===== src/rtl/fir_pkg.sv =====
// Shared constants and frame-sequencing state encoding for the FIR output path.
package fir_pkg;

   localparam int DATA_WIDTH = 18;
   localparam int ACC_WIDTH  = 3 * DATA_WIDTH;

   localparam logic signed [DATA_WIDTH-1:0] SAT_MAX = {1'b0, {(DATA_WIDTH-1){1'b1}}};
   localparam logic signed [DATA_WIDTH-1:0] SAT_MIN = {1'b1, {(DATA_WIDTH-1){1'b0}}};

   typedef enum logic [1:0] {
      ST_IDLE  = 2'd0,
      ST_RUN   = 2'd1,
      ST_DRAIN = 2'd2,
      ST_DONE  = 2'd3
   } fsm_state_t;

endpackage


===== src/rtl/fir_sample_fifo.sv =====
// First-word fall-through sample FIFO. head_data reads zero while empty so the
// consumer side never sees stale contents after reset or drain.
module fir_sample_fifo #(
   parameter  int WIDTH = 18,
   parameter  int DEPTH = 4,
   localparam int PW    = $clog2(DEPTH)
) (
   input  logic             clock,
   input  logic             reset_n,
   input  logic             push,
   input  logic [WIDTH-1:0] push_data,
   input  logic             pop,
   output logic [WIDTH-1:0] head_data,
   output logic [PW:0]      count,
   output logic             full,
   output logic             empty
);

   logic [WIDTH-1:0] mem [DEPTH];
   logic [PW:0]      wr_ptr;
   logic [PW:0]      rd_ptr;
   logic             do_push;
   logic             do_pop;

   // Pointers carry one extra wrap bit so full and empty stay distinguishable.
   assign count   = wr_ptr - rd_ptr;
   assign empty   = (wr_ptr == rd_ptr);
   assign full    = (wr_ptr[PW] != rd_ptr[PW]) && (wr_ptr[PW-1:0] == rd_ptr[PW-1:0]);
   assign do_pop  = pop && !empty;
   assign do_push = push && (!full || do_pop);

   assign head_data = empty ? '0 : mem[rd_ptr[PW-1:0]];

   always_ff @(posedge clock) begin
      if (do_push) begin
         mem[wr_ptr[PW-1:0]] <= push_data;
      end
   end

   always_ff @(posedge clock or negedge reset_n) begin
      if (!reset_n) begin
         wr_ptr <= '0;
         rd_ptr <= '0;
      end else begin
         if (do_push) begin
            wr_ptr <= wr_ptr + (PW+1)'(1);
         end
         if (do_pop) begin
            rd_ptr <= rd_ptr + (PW+1)'(1);
         end
      end
   end

endmodule


===== src/rtl/fir_output_quantizer.sv =====
// Rounds and saturates fir_convolution accumulator samples back to DATA_WIDTH and
// queues them behind a valid/ready handshake, one frame of SAMPLE_COUNT at a time.
//
// state    | meaning
// ST_IDLE  | waiting for start
// ST_RUN   | accepting accumulator samples until the frame count expires
// ST_DRAIN | input closed, waiting for pipeline and FIFO to empty
// ST_DONE  | one-cycle frame_done pulse
module fir_output_quantizer #(
   parameter int DATA_WIDTH   = fir_pkg::DATA_WIDTH,
   parameter int ACC_WIDTH    = DATA_WIDTH * 3,
   parameter int SHIFT        = 17,
   parameter int SAMPLE_COUNT = 60,
   parameter int FIFO_DEPTH   = 4,
   parameter int CNT_WIDTH    = 16
) (
   input  logic                  clock,
   input  logic                  reset_n,
   input  logic                  start,
   input  logic [ACC_WIDTH-1:0]  acc_in,
   input  logic                  acc_valid,
   output logic                  acc_ready,
   output logic [DATA_WIDTH-1:0] data_out,
   output logic                  data_valid,
   input  logic                  data_ready,
   output logic [CNT_WIDTH-1:0]  sat_count,
   output logic                  busy,
   output logic                  frame_done
);

   import fir_pkg::fsm_state_t;
   import fir_pkg::ST_IDLE;
   import fir_pkg::ST_RUN;
   import fir_pkg::ST_DRAIN;
   import fir_pkg::ST_DONE;

   localparam int FPW = $clog2(FIFO_DEPTH);
   localparam int OCW = FPW + 2;
   localparam int SCW = $clog2(SAMPLE_COUNT + 1);
   localparam int RW  = ACC_WIDTH + 1;

   localparam logic [SCW-1:0]       SAMPLES   = SCW'(SAMPLE_COUNT);
   localparam logic [OCW-1:0]       OCC_LIMIT = OCW'(FIFO_DEPTH);
   localparam logic signed [RW-1:0] RND_HALF  = RW'(1) << (SHIFT - 1);
   localparam logic signed [RW-1:0] HI_LIM    = {{(RW-DATA_WIDTH+1){1'b0}}, {(DATA_WIDTH-1){1'b1}}};
   localparam logic signed [RW-1:0] LO_LIM    = {{(RW-DATA_WIDTH+1){1'b1}}, {(DATA_WIDTH-1){1'b0}}};

   fsm_state_t            state;
   logic [SCW-1:0]        samp_left;
   logic                  xfer;

   logic signed [RW-1:0]  acc_ext;
   logic signed [RW-1:0]  acc_sum;
   logic signed [RW-1:0]  acc_rnd;

   logic                  s1_valid;
   logic signed [RW-1:0]  s1_val;
   logic                  s2_valid;
   logic                  s2_sat;
   logic [DATA_WIDTH-1:0] s2_data;

   logic                  clamp_sat;
   logic [DATA_WIDTH-1:0] clamp_data;

   logic [FPW:0]          fifo_count;
   logic                  fifo_full;
   logic                  fifo_empty;
   logic [OCW-1:0]        occupancy;
   logic                  path_empty;

   // One guard bit above the accumulator keeps the rounding add from wrapping.
   assign acc_ext = {acc_in[ACC_WIDTH-1], acc_in};
   assign acc_sum = acc_ext + RND_HALF;
   assign acc_rnd = acc_sum >>> SHIFT;

   always_comb begin
      clamp_data = s1_val[DATA_WIDTH-1:0];
      clamp_sat  = 1'b0;
      if (s1_val > HI_LIM) begin
         clamp_data = HI_LIM[DATA_WIDTH-1:0];
         clamp_sat  = 1'b1;
      end else if (s1_val < LO_LIM) begin
         clamp_data = LO_LIM[DATA_WIDTH-1:0];
         clamp_sat  = 1'b1;
      end
   end

   // Samples in flight reserve FIFO slots up front, so the pipeline never stalls.
   assign occupancy  = {1'b0, fifo_count} + OCW'(s1_valid) + OCW'(s2_valid);
   assign acc_ready  = (state == ST_RUN) && !fifo_full && (occupancy < OCC_LIMIT);
   assign xfer       = acc_valid && acc_ready;
   assign data_valid = !fifo_empty;
   assign path_empty = !s1_valid && !s2_valid && fifo_empty;

   always_ff @(posedge clock or negedge reset_n) begin
      if (!reset_n) begin
         s1_valid <= 1'b0;
         s1_val   <= '0;
         s2_valid <= 1'b0;
         s2_sat   <= 1'b0;
         s2_data  <= '0;
      end else begin
         s1_valid <= xfer;
         s1_val   <= acc_rnd;
         s2_valid <= s1_valid;
         s2_sat   <= clamp_sat;
         s2_data  <= clamp_data;
      end
   end

   fir_sample_fifo #(
      .WIDTH (DATA_WIDTH),
      .DEPTH (FIFO_DEPTH)
   ) u_fifo (
      .clock     (clock),
      .reset_n   (reset_n),
      .push      (s2_valid),
      .push_data (s2_data),
      .pop       (data_ready),
      .head_data (data_out),
      .count     (fifo_count),
      .full      (fifo_full),
      .empty     (fifo_empty)
   );

   always_ff @(posedge clock or negedge reset_n) begin
      if (!reset_n) begin
         state      <= ST_IDLE;
         samp_left  <= '0;
         sat_count  <= '0;
         busy       <= 1'b0;
         frame_done <= 1'b0;
      end else begin
         frame_done <= 1'b0;
         if (s2_valid && s2_sat && (sat_count != '1)) begin
            sat_count <= sat_count + CNT_WIDTH'(1);
         end
         case (state)
            ST_IDLE: begin
               if (start) begin
                  state     <= ST_RUN;
                  samp_left <= SAMPLES;
                  sat_count <= '0;
                  busy      <= 1'b1;
               end
            end
            ST_RUN: begin
               if (xfer) begin
                  samp_left <= samp_left - SCW'(1);
                  if (samp_left == SCW'(1)) begin
                     state <= ST_DRAIN;
                  end
               end
            end
            ST_DRAIN: begin
               if (path_empty) begin
                  state      <= ST_DONE;
                  frame_done <= 1'b1;
               end
            end
            ST_DONE: begin
               state <= ST_IDLE;
               busy  <= 1'b0;
            end
            default: begin
               state <= ST_IDLE;
               busy  <= 1'b0;
            end
         endcase
      end
   end

endmodule


===== config.mk =====
export PLATFORM = asap7
export DESIGN_NAME = fir_output_quantizer
export DESIGN_NICKNAME = d
export VERILOG_FILES = /design/src/rtl/fir_pkg.sv /design/src/rtl/fir_sample_fifo.sv /design/src/rtl/fir_output_quantizer.sv
export SDC_FILE = /design/constraint.sdc
export NUM_CORES = 1
export LEC_CHECK = 0
export BUFFER_PORTS_ARGS = -buffer_cell BUFx2_ASAP7_75t_R
export CAP_MARGIN = 5
export CORE_UTILIZATION = 42
export CORNER = TC
export CTS_CLUSTER_DIAMETER = 20
export DETAILED_ROUTE_END_ITERATION = 8
export HOLD_SLACK_MARGIN = 6.0
export SLEW_MARGIN = 40
export SYNTH_ARGS = -nofsm -noshare
export SYNTH_HDL_FRONTEND = slang
export SYNTH_HIERARCHICAL = 1
export SYNTH_MINIMUM_KEEP_SIZE = 0
export SYNTH_SLANG_ARGS = --single-unit

===== constraint.sdc =====
# times in ps, capacitances in fF
create_clock -name clock -period 700 [get_ports clock]
set_clock_uncertainty 15 [all_clocks]
set_input_delay 70 -clock clock [delete_from_list [all_inputs] [get_ports clock]]
set_output_delay 70 -clock clock [all_outputs]
set_load 10 [all_outputs]

# After elaboration in Yosys (flattened, before gate mapping)
# Memory sizes are Yosys's and may differ from the RTL's.
# Cells that the tools add are included.
[op_classes]
mux = 22
n_eq_ne = 12
magnitude_cmp = 3
div_mod_pow = 0
n_shift = 0
add_sub_neg = 8
multipliers = 0
bitwise = 0
n_reduce_logical = 21
[op_table]
columns = ["cell", "count"]
rows = [
  ["54-bit by 18-bit adder with 55-bit output (second input constant)", 1],
  ["18-bit two-way mux", 3],
  ["16-bit two-way mux", 3],
  ["38-bit by 18-bit > comparator with 1-bit output (second input constant)", 1],
  ["38-bit by 18-bit < comparator with 1-bit output (second input constant)", 1],
  ["16-bit by 1-bit adder with 16-bit output (second input constant)", 1],
  ["16-bit inequality test (second input constant)", 1],
  ["6-bit two-way mux", 2],
  ["6-bit one-hot mux with 2 select lines", 1],
  ["1-bit logical AND", 10],
  ["2-bit two-way mux", 4],
  ["2-bit one-hot mux with 4 select lines", 1],
  ["1-bit two-way mux", 7],
  ["3-bit by 1-bit adder with 3-bit output (second input constant)", 2],
  ["6-bit by 1-bit == test with 1-bit output (second input constant)", 1],
  ["2-bit inequality test (second input constant)", 3],
  ["6-bit by 1-bit subtractor with 6-bit output (second input constant)", 1],
  ["3-bit by 1-bit adder with 4-bit output", 1],
  ["4-bit by 1-bit adder with 4-bit output", 1],
  ["2-bit == test (second input constant)", 2],
  ["1-bit zero test", 4],
  ["4-bit by 3-bit < comparator with 1-bit output (second input constant)", 1],
  ["4-bit AND reduction", 1],
  ["2-bit nonzero test", 2],
  ["11 further kinds", 11],
]
[totals]
ff_bits = 91
n_memories = 1
mem_bits_rw = 72
in_bits = 59
mem_bits_ro = 0
latch_bits = 0
elab_cells = 79
[mem_list]
columns = ["memory", "words", "word_bits", "rd", "rd_clocked_by_memory_dff", "wr", "line_no", "rtl"]
rows = [
  ["u_fifo.mem", 4, 18, 1, 0, 1, "fir_sample_fifo.sv:19", "logic [WIDTH-1:0] mem [DEPTH];"],
]

# Depth between registers and ports, before layout
# Gate-level depths: netlist of run 1.
[logic_depth]
depth_word = 8
mapped_depth = 10
mapped_depth_nobuf = 9

# Cells and area by module
# The synthesis of run 1 kept the hierarchy.
[modules_own_cells]
columns = ["mod", "area_per_inst_um2", "n_inst", "cells_per_inst"]
rows = [
  ["fir_output_quantizer", 61.717, 1, 379],
  ["fir_sample_fifo", 56.381, 1, 426],
]

# Worst setup path after synthesis of run 1
# No wires, ideal clock.
[synth_path]
kind = "register to output"
start = "register u_fifo.rd_ptr[0]"
end = "output port acc_ready"
path_stages_with_launch = 9
arrival_time_ps = 302.2
path_slack_ps = 312.8
path_cell_list = "DFFASRHQNx1 > BUFx2 > INVx1 > NAND2x1 > FAx1 > XNOR2x2 > OR2x2 > AOI221x1 > AND2x2"
[synth_via]
elab_chain_len = 5
elab_cells_between_ends = 9
cone_classes = "3 x add/sub; 1 x order compare; 1 x eq/ne; 4 x reduce/logical"
[synth_rtl]
columns = ["element", "line_no", "rtl"]
rows = [
  ["from (decl)", "fir_sample_fifo.sv:21", "logic [PW:0] rd_ptr;"],
  ["from (signal assigned)", "fir_sample_fifo.sv:49", "rd_ptr <= rd_ptr + (PW+1)'(1);"],
  ["3-bit subtractor", "fir_sample_fifo.sv:26", "assign count = wr_ptr - rd_ptr;"],
  ["net fifo_count[2]", "fir_output_quantizer.sv:65", "logic [FPW:0] fifo_count;"],
  ["3-bit by 1-bit adder with 4-bit output", "fir_output_quantizer.sv:89", "assign occupancy = {1'b0, fifo_count} + OCW'(s1_valid) + OCW'(s2_valid);"],
  ["4-bit by 1-bit adder with 4-bit output", "fir_output_quantizer.sv:89", ""],
  ["4-bit by 3-bit < comparator with 1-bit output", "fir_output_quantizer.sv:90", "assign acc_ready = (state == ST_RUN) && !fifo_full && (occupancy < OCC_LIMIT);"],
  ["1-bit logical AND", "fir_output_quantizer.sv:90", ""],
  ["to (decl)", "fir_output_quantizer.sv:22", "output logic acc_ready,"],
]
# The timed path passes the listed nets, and every way through them passes these cells.

# Worst setup path in the final report of run 1
[layout_path]
start = "register u_fifo.rd_ptr[1]"
end = "output port acc_ready"
# The elaborated chain is that of the path after synthesis.

==> results of run 1 <==
[synth_stat cells, drive strengths merged]
master     instances
INV              103
DFFASRHQN         91
DFFHQN            72
AO21              65
AOI21             58
NAND2             52
BUF               45
AND3              44
OA211             40
OA21              40
OR3               31
XOR2              31
AND4              28
XNOR2             19
AND2              18
AND5              17
OR4               14
NOR2              10
OAI21              7
OR2                5
OR5                4
TIEHI              2
AO221              1
AO22               1
AO31               1
AOI211             1
AOI221             1
FA                 1
NAND3              1
NOR3               1
OA31               1
[flip-flops by register name, indices dropped and copies added (netlist names), 2 cells and up]
name           cells
s2_data           18
s1_val            38
u_fifo/rd_ptr      3
u_fifo/wr_ptr      3
samp_left          6
state              2
u_fifo/mem        72
sat_count         16
[metrics by stage]
| step | hold WS [ps] | cell area, µm² | power [W] | setup slack [ps] | cells |
|---|---|---|---|---|---|
| after CTS | 7.58 | 139 | 0.00145 | 133 | 1140 |
| after detailed placement | 38.6 | 129 | 0.00118 | 207 | 1062 |
| after global placement | 38.2 | 127 | 0.00116 | 212 | 1054 |
| after floorplan | 33.8 | 122 | 0.00109 | 313 | 894 |
| after global routing | 6.05 | 140 | 0.00151 | 185 | 1154 |
| final | 10.2 | 140 | 0.00146 | 200 | 1154 |
[where the power goes]
group / switching (W) / internal, W
Clock: 0.000120 / 0.000155
Sequential: 0.0000633 / 0.000393
Combinational: 0.000421 / 0.000310
[kinds of logic after synthesis]
kind of cell,share of synthesized area
other,0.000741
adders and majority gates,0.00173
DFF,0.470
AOI/OAI and AO/OA,0.197
xor gates and xnor gates,0.0681
and+or+nand+nor,0.184
buffers and inverters,0.0783
[per-layer routing]
layer | routed length (µm) | share of wire | up-vias | GRT usage
M1 | - | - | 3096 | -
M2 | 951 | 0.43 | 4443 | 0.195
M3 | 1070 | 0.48 | 351 | 0.149
M4 | 152 | 0.068 | 52 | 0.0230
M5 | 48 | 0.022 | 0 | 0.0201
M6 | 0 | 0 | 0 | 0
M7 | 0 | 0 | - | 0
[worst max-delay path: cells and delay by family (launching register included)]
family / cells / cell delay, ps
simple gates: 2 / 60
fa+ha+maj: 1 / 47
buf+inv: 3 / 95
compound gates: 1 / 31
flops: 1 / 93
[worst min-delay path by stage]
stage	from	end	slack (ps)	depth (start not counted)
after floorplan	reset_n	busy	34	0
after global placement	s1_val[12]	s2_data[12]	38	1
after detailed placement	s1_val[5]	s2_data[5]	39	1
after CTS	acc_in[32]	s1_val[15]	8	3
after global routing	acc_in[32]	s1_val[15]	6	3
final	acc_in[32]	s1_val[15]	10	3
[area by class of cell]
class                      instances  share of cell area
sequential                       163               0.395
multi-input combinational        492               0.379
timing repair buffer             151              0.0910
clock buffer                      21              0.0338
inverter                         103              0.0324
tie                               91              0.0283
tap                              122              0.0253
clock inverter                    11              0.0147
==> flow_summary.json, run 1 <==
{
  "critPathMaxFanout": 10,
  "cp-start-kind": "flip-flop",
  "fin_crit_ps": 500,
  "r2r_end": "u_fifo/mem[3][4]",
  "avgSynthCellArea_um2": 0.147,
  "hold_class": "in2reg",
  "drive_gt1_frac": 0.347,
  "crit_top_cell": "AND2x2",
  "holdBufCountCts": 46,
  "post_cts_resized": 0,
  "postCtsSetupBuffers": 0,
  "outcome": "finished, final reports clean",
  "p_per_area_mw_per_mm2": 10400,
  "slew_headroom": 0.451,
  "total_leakage_power_nw": 104,
  "rsz0062_at_grt": "false",
  "worst_path_max_delay_cell": "DFFASRHQNx1",
  "drt_iter0_drc": 223,
  "setup_violations": 0,
  "crit_chain": "BUFx6f -> FAx1 -> INVx1 -> AND2x2 -> AOI221x1 -> AND2x2 -> BUFx2",
  "timing.rr.start": "u_fifo/rd_ptr[1]",
  "cts_tree": "done",
  "grt_use_total": 0.0785,
  "dr.pass1.iters": 4,
  "multi_input_area_um2": 53.3,
  "core_um2": 276,
  "cts_buffers": 17,
  "yosysSeqAreaShare": 0.470,
  "ys_warn_count": 33,
  "htreeDepth": 4,
  "antenna_cells": 0,
  "endpoint": "acc_ready",
  "synth_top_area_cell": "DFFASRHQNx1",
  "maxCapViolCount": 0,
  "yosysUniqueCellTypes": 42,
  "cts_root_buf": "BUFx4",
  "rows": 61,
  "reg2reg_slack_ps": 253,
  "grt_pass1_vias": 7048,
  "hold_viol": 0,
  "chipHeight_um": 18.8,
  "synthTopCellsByArea": "DFFASRHQNx1 29%, DFFHQNx1 18%, AOI21x1 5.7%, XOR2x2 4.1%, OA211x2 4.0%",
  "clock_latency_ps": 87,
  "worstMarginPinSlew_ps": 176,
  "max_freq_mhz": 2000,
  "die_x_um": 18.8,
  "synth_cells": 805,
  "ctsLongestPathBuffers": 2,
  "die-area_um2": 352,
  "post_drt_wl_per_cell_um": 1.92,
  "port_buffers": 80,
  "antenna_left": 0,
  "critical_path.max_stage_delay_ps": 93,
  "reg2reg_depth": 7,
  "slew_viol_final": 0,
  "overflow": 0,
  "drc_errors": 0,
  "synth-seq-cells": 163,
  "area_growth_syn_to_layout_pct": 18.9,
  "path_class": "reg2out",
  "layout.nets": 1079,
  "start_util": 0.428,
  "fin_crit_sh": 0.714,
  "ios": 97,
  "synthDominantCellAreaShare": 0.292,
  "wirelength_um": 2220,
  "via_per_inst": 6.88,
  "cp.required_ps": 615,
  "regArea_um2": 55.5,
  "fillCellCount": 1446,
  "dpl.hpwl_um": 1510,
  "place_congestion": 0.536,
  "final_common_cell": "BUFx2",
  "via_count": 7942,
  "grt_pass1_wl_um": 3530,
  "finish.utilization": 0.509,
  "synth_area_um2": 118,
  "crit_arrival_ps": 415,
  "setup_tns_ps": 0,
  "cp-startpoint": "u_fifo/rd_ptr[1]",
  "layout_common_cells": "130 x BUFx2, 102 x INVx1, 91 x DFFASRHQNx1, 91 x TIEHIx1, 72 x DFFHQNx1",
  "cp-end-kind": "output pin",
  "clock_sinks": 163,
  "ir_drop_mv": 2.89,
  "clkSlewWorstSetupHoldPaths_ps": 18,
  "grt_max_degree": 54
}
Power figures use the tool's default switching activity.
==> inputs of run 2 (changes only) <==
- ABC_AREA: not set -> 1
- clock period: 700 -> 460 ps (I/O delays scaled with it)
==> flow_summary.json, run 2 <==
{
  "core_um2": 339,
  "area_growth_syn_to_layout_pct": 16.4,
  "grt_max_degree": 49,
  "setup_violations": 0,
  "drc_errors": 0,
  "cp-start-kind": "flip-flop",
  "synth_top_area_cell": "DFFASRHQNx1",
  "reg2reg_slack_ps": 85,
  "post_drt_wl_per_cell_um": 1.80,
  "cp-startpoint": "u_fifo/rd_ptr[0]",
  "path_class": "reg2out",
  "max_freq_mhz": 2270,
  "grt_pass1_wl_um": 4210,
  "yosysMostFrequentCell": "NAND2x1",
  "via_count": 9019,
  "ys_top_cells_by_count": "158 x NAND2x1, 156 x INVx1, 94 x OAI21x1, 91 x DFFASRHQNx1, 89 x NAND3x1",
  "place_congestion": 0.541,
  "die_x_um": 20.5,
  "synth-seq-cells": 163,
  "antenna_cells": 0,
  "synth_area_um2": 144,
  "fillCellCount": 1758,
  "chipHeight_um": 20.5,
  "clkSlewWorstSetupHoldPaths_ps": 19,
  "cts_root_buf": "BUFx4",
  "ir_drop_mv": 3.59,
  "grt_pass1_vias": 8453,
  "rsz0062_at_grt": "false",
  "drt_iter0_drc": 119,
  "largest_reg_flops": 72,
  "outcome": "finished, final reports clean",
  "p_total_w": 0.00210,
  "crit_arrival_ps": 379,
  "slew_headroom": 0.429,
  "cp-end-kind": "output pin",
  "maxCapViolCount": 0,
  "yosysUniqueCellTypes": 31,
  "p_sw_w": 0.000980,
  "ios": 97,
  "ctsLongestPathBuffers": 2,
  "p_int_w": 0.00112,
  "fin_crit_sh": 0.956,
  "slew_viol_final": 0,
  "sw_frac_of_total": 0.467,
  "wirelength_um": 2610,
  "avgSynthCellArea_um2": 0.136,
  "clock_latency_ps": 87,
  "reg2reg_depth": 10,
  "via_per_inst": 6.22,
  "overflow": 0,
  "clock_sinks": 163,
  "dr.pass1.iters": 4,
  "htreeDepth": 4,
  "grt_use_total": 0.0788,
  "final_common_cell": "BUFx2",
  "antenna_left": 0,
  "yosysSeqAreaShare": 0.386,
  "synthTopCellsByArea": "DFFASRHQNx1 24%, DFFHQNx1 15%, NAND3x1 9.9%, NAND2x1 9.6%, OAI21x1 7.6%",
  "postCtsSetupBuffers": 0,
  "layout_common_cells": "183 x BUFx2, 158 x NAND2x1, 156 x INVx1, 94 x OAI21x1",
  "die-area_um2": 420,
  "dpl.hpwl_um": 1870,
  "worstMarginPinSlew_ps": 183,
  "setup_tns_ps": 0,
  "pwr-share-clk": 0.168,
  "p_seq_frac": 0.294,
  "hold_viol": 0,
  "share_comb_of_total_power": 0.538,
  "async_reset_ff_frac": 0.558,
  "endpoint": "data_out[2]",
  "rows": 68,
  "cts_buffers": 17,
  "ys_warn_count": 33,
  "cp.required_ps": 399,
  "fin_crit_ps": 440,
  "critPathMaxFanout": 21,
  "synth_cells": 1055,
  "start_util": 0.424,
  "hold_class": "in2async",
  "total_leakage_power_nw": 117,
  "r2r_end": "samp_left[5]",
  "cts_tree": "done",
  "synthDominantCellAreaShare": 0.240,
  "timing.rr.start": "u_fifo/wr_ptr[1]",
  "drive_gt1_frac": 0.288,
  "p_per_area_mw_per_mm2": 12600,
  "layout.nets": 1361,
  "port_buffers": 80,
  "ys.flop_type": "DFFASRHQNx1"
}
## run 2: worst max-delay path, stage by stage, from the launching register on
cell and delay (ps):
DFFASRHQNx1 69, INVx1 22, BUFx3 46, NOR2x2 46
AO22x1 41, OA21x2 24, BUFx2 35
## run 2: stage by stage
stage	cell area (µm²)	hold WS [ps]	utilization	instances	setup slack, ps
floorplan	148	9.84	-	1144	66.9
finish	167	7.34	0.493	1450	20.3
detailed placement	155	32.9	0.456	1316	82.7
CTS	167	6.04	0.492	1444	17.1
global route	167	6.07	0.493	1450	5.01
global placement	154	38.5	0.453	1312	86.3
## run 2: logic make-up (layout without fill, tap and decap cells)
logic type | after synthesis | count (layout) | synth area share
compound gates | 211 | 211 | 0.168
xor+xnor | 45 | 45 | 0.0502
fa+ha+maj | 1 | 1 | 0.00142
buf+inv | 223 | 393 | 0.0874
flops | 163 | 163 | 0.386
other cells | 2 | 91 | 0.000609
simple gates | 410 | 410 | 0.306
## run 2: layout make-up
class	count	area, µm²	area share
clock buffer	23	4.04	0.0242
clock inverter	9	1.06	0.00637
timing repair buffer	203	15.9	0.0952
tie	91	3.98	0.0238
tap	136	3.97	0.0237
inverter	158	7.07	0.0423
multi-input combinational	667	75.7	0.453
sequential	163	55.5	0.332
## run 2: repair_timing
action | CTS | global route
setup endpoints to repair | 18 | 0
gates resized for setup | 2 | 0
hold buffers | 96 | 6
hold endpoints to repair | 78 | 6
## run 2: how the worst min path moves through the flow
| stage | startpoint | slack (ps) | endpoint |
|---|---|---|---|
| floorplan | reset_n | 10 | busy |
| global placement | s1_val[5] | 38 | s2_data[5] |
| global route | acc_valid | 6 | samp_left[0] |
| CTS | acc_in[21] | 6 | s1_val[4] |
| detailed placement | reset_n | 33 | sat_count[9] |
| finish | reset_n | 7 | sat_count[7] |
## run 2: per-layer routing
metal	routed length (µm)	vias up	track usage	share of wire
M4	114	45	0.0184	0.044
M6	0	0	0	0
M7	0	-	0	0
M2	1130	5001	0.186	0.43
M1	-	3745	-	-
M3	1310	228	0.162	0.50
M5	50	0	0.0162	0.019
## run 2: power by group through the flow
stage          Clock (W)  Sequential, W  Combinational, W
6_report        0.000354       0.000617           0.00113
5_1_grt         0.000371       0.000623           0.00118
4_1_cts         0.000359       0.000618           0.00114
2_1_floorplan          0       0.000614          0.000993
3_5_place_dp           0       0.000629           0.00112
3_3_place_gp           0       0.000629           0.00111
==> inputs of run 3 (changes only) <==
- CORE_ASPECT_RATIO: not set -> 0.7
- CTS_BUF_LIST: not set -> BUFx8_ASAP7_75t_R
==> flow_summary.json, run 3 (same netlist as run 2, synthesis figures left out) <==
{
  "outcome": "finished, final reports clean",
  "start_util": 0.424,
  "antenna_left": 0,
  "via_per_inst": 6.54,
  "regArea_um2": 55.5,
  "ios": 97,
  "critPathMaxFanout": 20,
  "overflow": 0,
  "clock_sinks": 163,
  "antenna_cells": 0,
  "drt_iter0_drc": 91,
  "hold_viol": 0,
  "htreeDepth": 4,
  "critical_path.max_stage_delay_ps": 67,
  "cp-start-kind": "flip-flop",
  "cp-end-kind": "output pin",
  "worst_slack_ps": 27.5,
  "maxCapViolCount": 0,
  "via_count": 9038,
  "chipHeight_um": 17.5,
  "cts_root_buf": "BUFx8",
  "dp_slack_ps": 69.9,
  "grt_max_degree": 92,
  "wirelength_um": 2670,
  "layout.nets": 1314,
  "rsz0062_at_grt": "false",
  "area_growth_syn_to_layout_pct": 13.6,
  "core_um2": 339,
  "p_per_area_mw_per_mm2": 12700,
  "die_x_um": 24.1,
  "slew_viol_final": 0,
  "grt_pass1_vias": 8292,
  "cts_tree": "done",
  "place_congestion": 0.563,
  "crit_top_cell": "BUFx3",
  "largest_reg_flops": 72,
  "fin_crit_ps": 433,
  "drive_gt1_frac": 0.260,
  "hold_class": "in2reg",
  "setup_tns_ps": 0,
  "post_drt_wl_per_cell_um": 1.93,
  "clkSlewWorstSetupHoldPaths_ps": 19,
  "ir_drop_mv": 7.42,
  "multi_input_area_um2": 75.7,
  "total_leakage_power_nw": 114,
  "worstMarginPinSlew_ps": 252,
  "ctsLongestPathBuffers": 2,
  "crit_chain": "BUFx3 -> XOR2x2 -> NOR2x1 -> NAND2x1 -> BUFx3 -> OA21x2 -> BUFx2",
  "setup_violations": 0,
  "worst_path_max_delay_cell": "DFFASRHQNx1",
  "critPathBufInv": 3,
  "fin_crit_sh": 0.940,
  "drc_errors": 0,
  "worst_path_dominant_cell_family": "buffers and inverters",
  "dpl.hpwl_um": 1900,
  "grt_use_total": 0.0793,
  "layout_common_cells": "158 x INVx1, 158 x NAND2x1, 129 x BUFx2, 94 x OAI21x1",
  "clock_latency_ps": 70,
  "grt_pass1_wl_um": 4260,
  "crit_arrival_ps": 372,
  "path_class": "reg2out",
  "port_buffers": 80,
  "max_freq_mhz": 2310,
  "dr.pass1.iters": 4,
  "die-area_um2": 421,
  "rows": 57,
  "cp.required_ps": 399,
  "slew_headroom": 0.213,
  "cts_buffers": 17,
  "fillCellCount": 1769
}
[run 3: cell types whose count changed in the layout (fill, tap and decap cells not counted), moves of 3 or more]
cell	before	now
BUFx4f	4	0
BUFx8	1	19
BUFx6f	5	8
BUFx2	183	129
BUFx24	0	3
BUFx10	16	1
[run 3: repair_timing]
| action | 4_1_cts | 5_1_grt |
|---|---|---|
| setup buffers | 0 | 2 |
| setup endpoints to repair | 0 | 18 |
| hold buffers | 45 | 5 |
| endpoints found under the hold margin | 114 | 12 |
| resized for setup | 0 | 2 |
[run 3: metal layers]
| metal | routed length (µm) | share of wire | track usage | vias to the layer above |
|---|---|---|---|---|
| M1 | - | - | - | 3651 |
| M2 | 1300 | 0.49 | 0.214 | 5002 |
| M3 | 1160 | 0.43 | 0.140 | 341 |
| M4 | 164 | 0.062 | 0.0202 | 44 |
| M5 | 46 | 0.017 | 0.0166 | 0 |
| M6 | 0 | 0 | 0 | 0 |
| M7 | 0 | 0 | 0 | - |
[run 3: final timing paths]
check	startpoint	end	slack, ps	depth (start not counted)
worst max-delay path	u_fifo/rd_ptr[0]	data_out[7]	27	7
worst min-delay path	acc_in[30]	s1_val[13]	8	3
worst max register to register	u_fifo/rd_ptr[0]	u_fifo/mem[2][7]	76	8
worst min register to register	s1_val[12]	s2_data[12]	32	1
max in group asynchronous	reset_n	samp_left[5]	309	7
min in group asynchronous	reset_n	sat_count[8]	11	5
[run 3: layout make-up]
type                       instances  share of cell area
multi-input combinational        667               0.463
sequential                       163               0.340
timing repair buffer             156              0.0821
inverter                         158              0.0433
tie                               91              0.0244
clock buffer                      19              0.0204
tap                              114              0.0204
clock inverter                    13             0.00625
[run 3: power by group]
part           total (W)  switching [W]  leakage (nW)  internal (W)
Clock           0.000313       0.000162          5.66      0.000151
Sequential      0.000614      0.0000583          31.8      0.000556
Combinational    0.00114       0.000756          77.0      0.000385
Total            0.00207       0.000976           114       0.00109
[run 3: worst register-to-register path: stages (launching register included)]
cell         delay, ps
DFFASRHQNx1         67
BUFx3               36
XOR2x2              41
NOR2x1              20
NAND2x1             13
OAI21x1             15
BUFx6f              39
OAI21x1            103
NAND2x1             22
[run 3: metrics by stage]
stage | power [W] | std cells | util | hold slack, ps | instance area (µm²)
finish | 0.00207 | 1381 | 0.482 | 7.76 | 163
global route | 0.00215 | 1381 | 0.482 | 6.45 | 163
CTS | 0.00207 | 1369 | 0.475 | 6.10 | 161
detailed placement | 0.00175 | 1292 | 0.452 | 37.9 | 153
global placement | 0.00175 | 1290 | 0.451 | 38.1 | 153
floorplan | 0.00161 | 1144 | - | 9.84 | 148
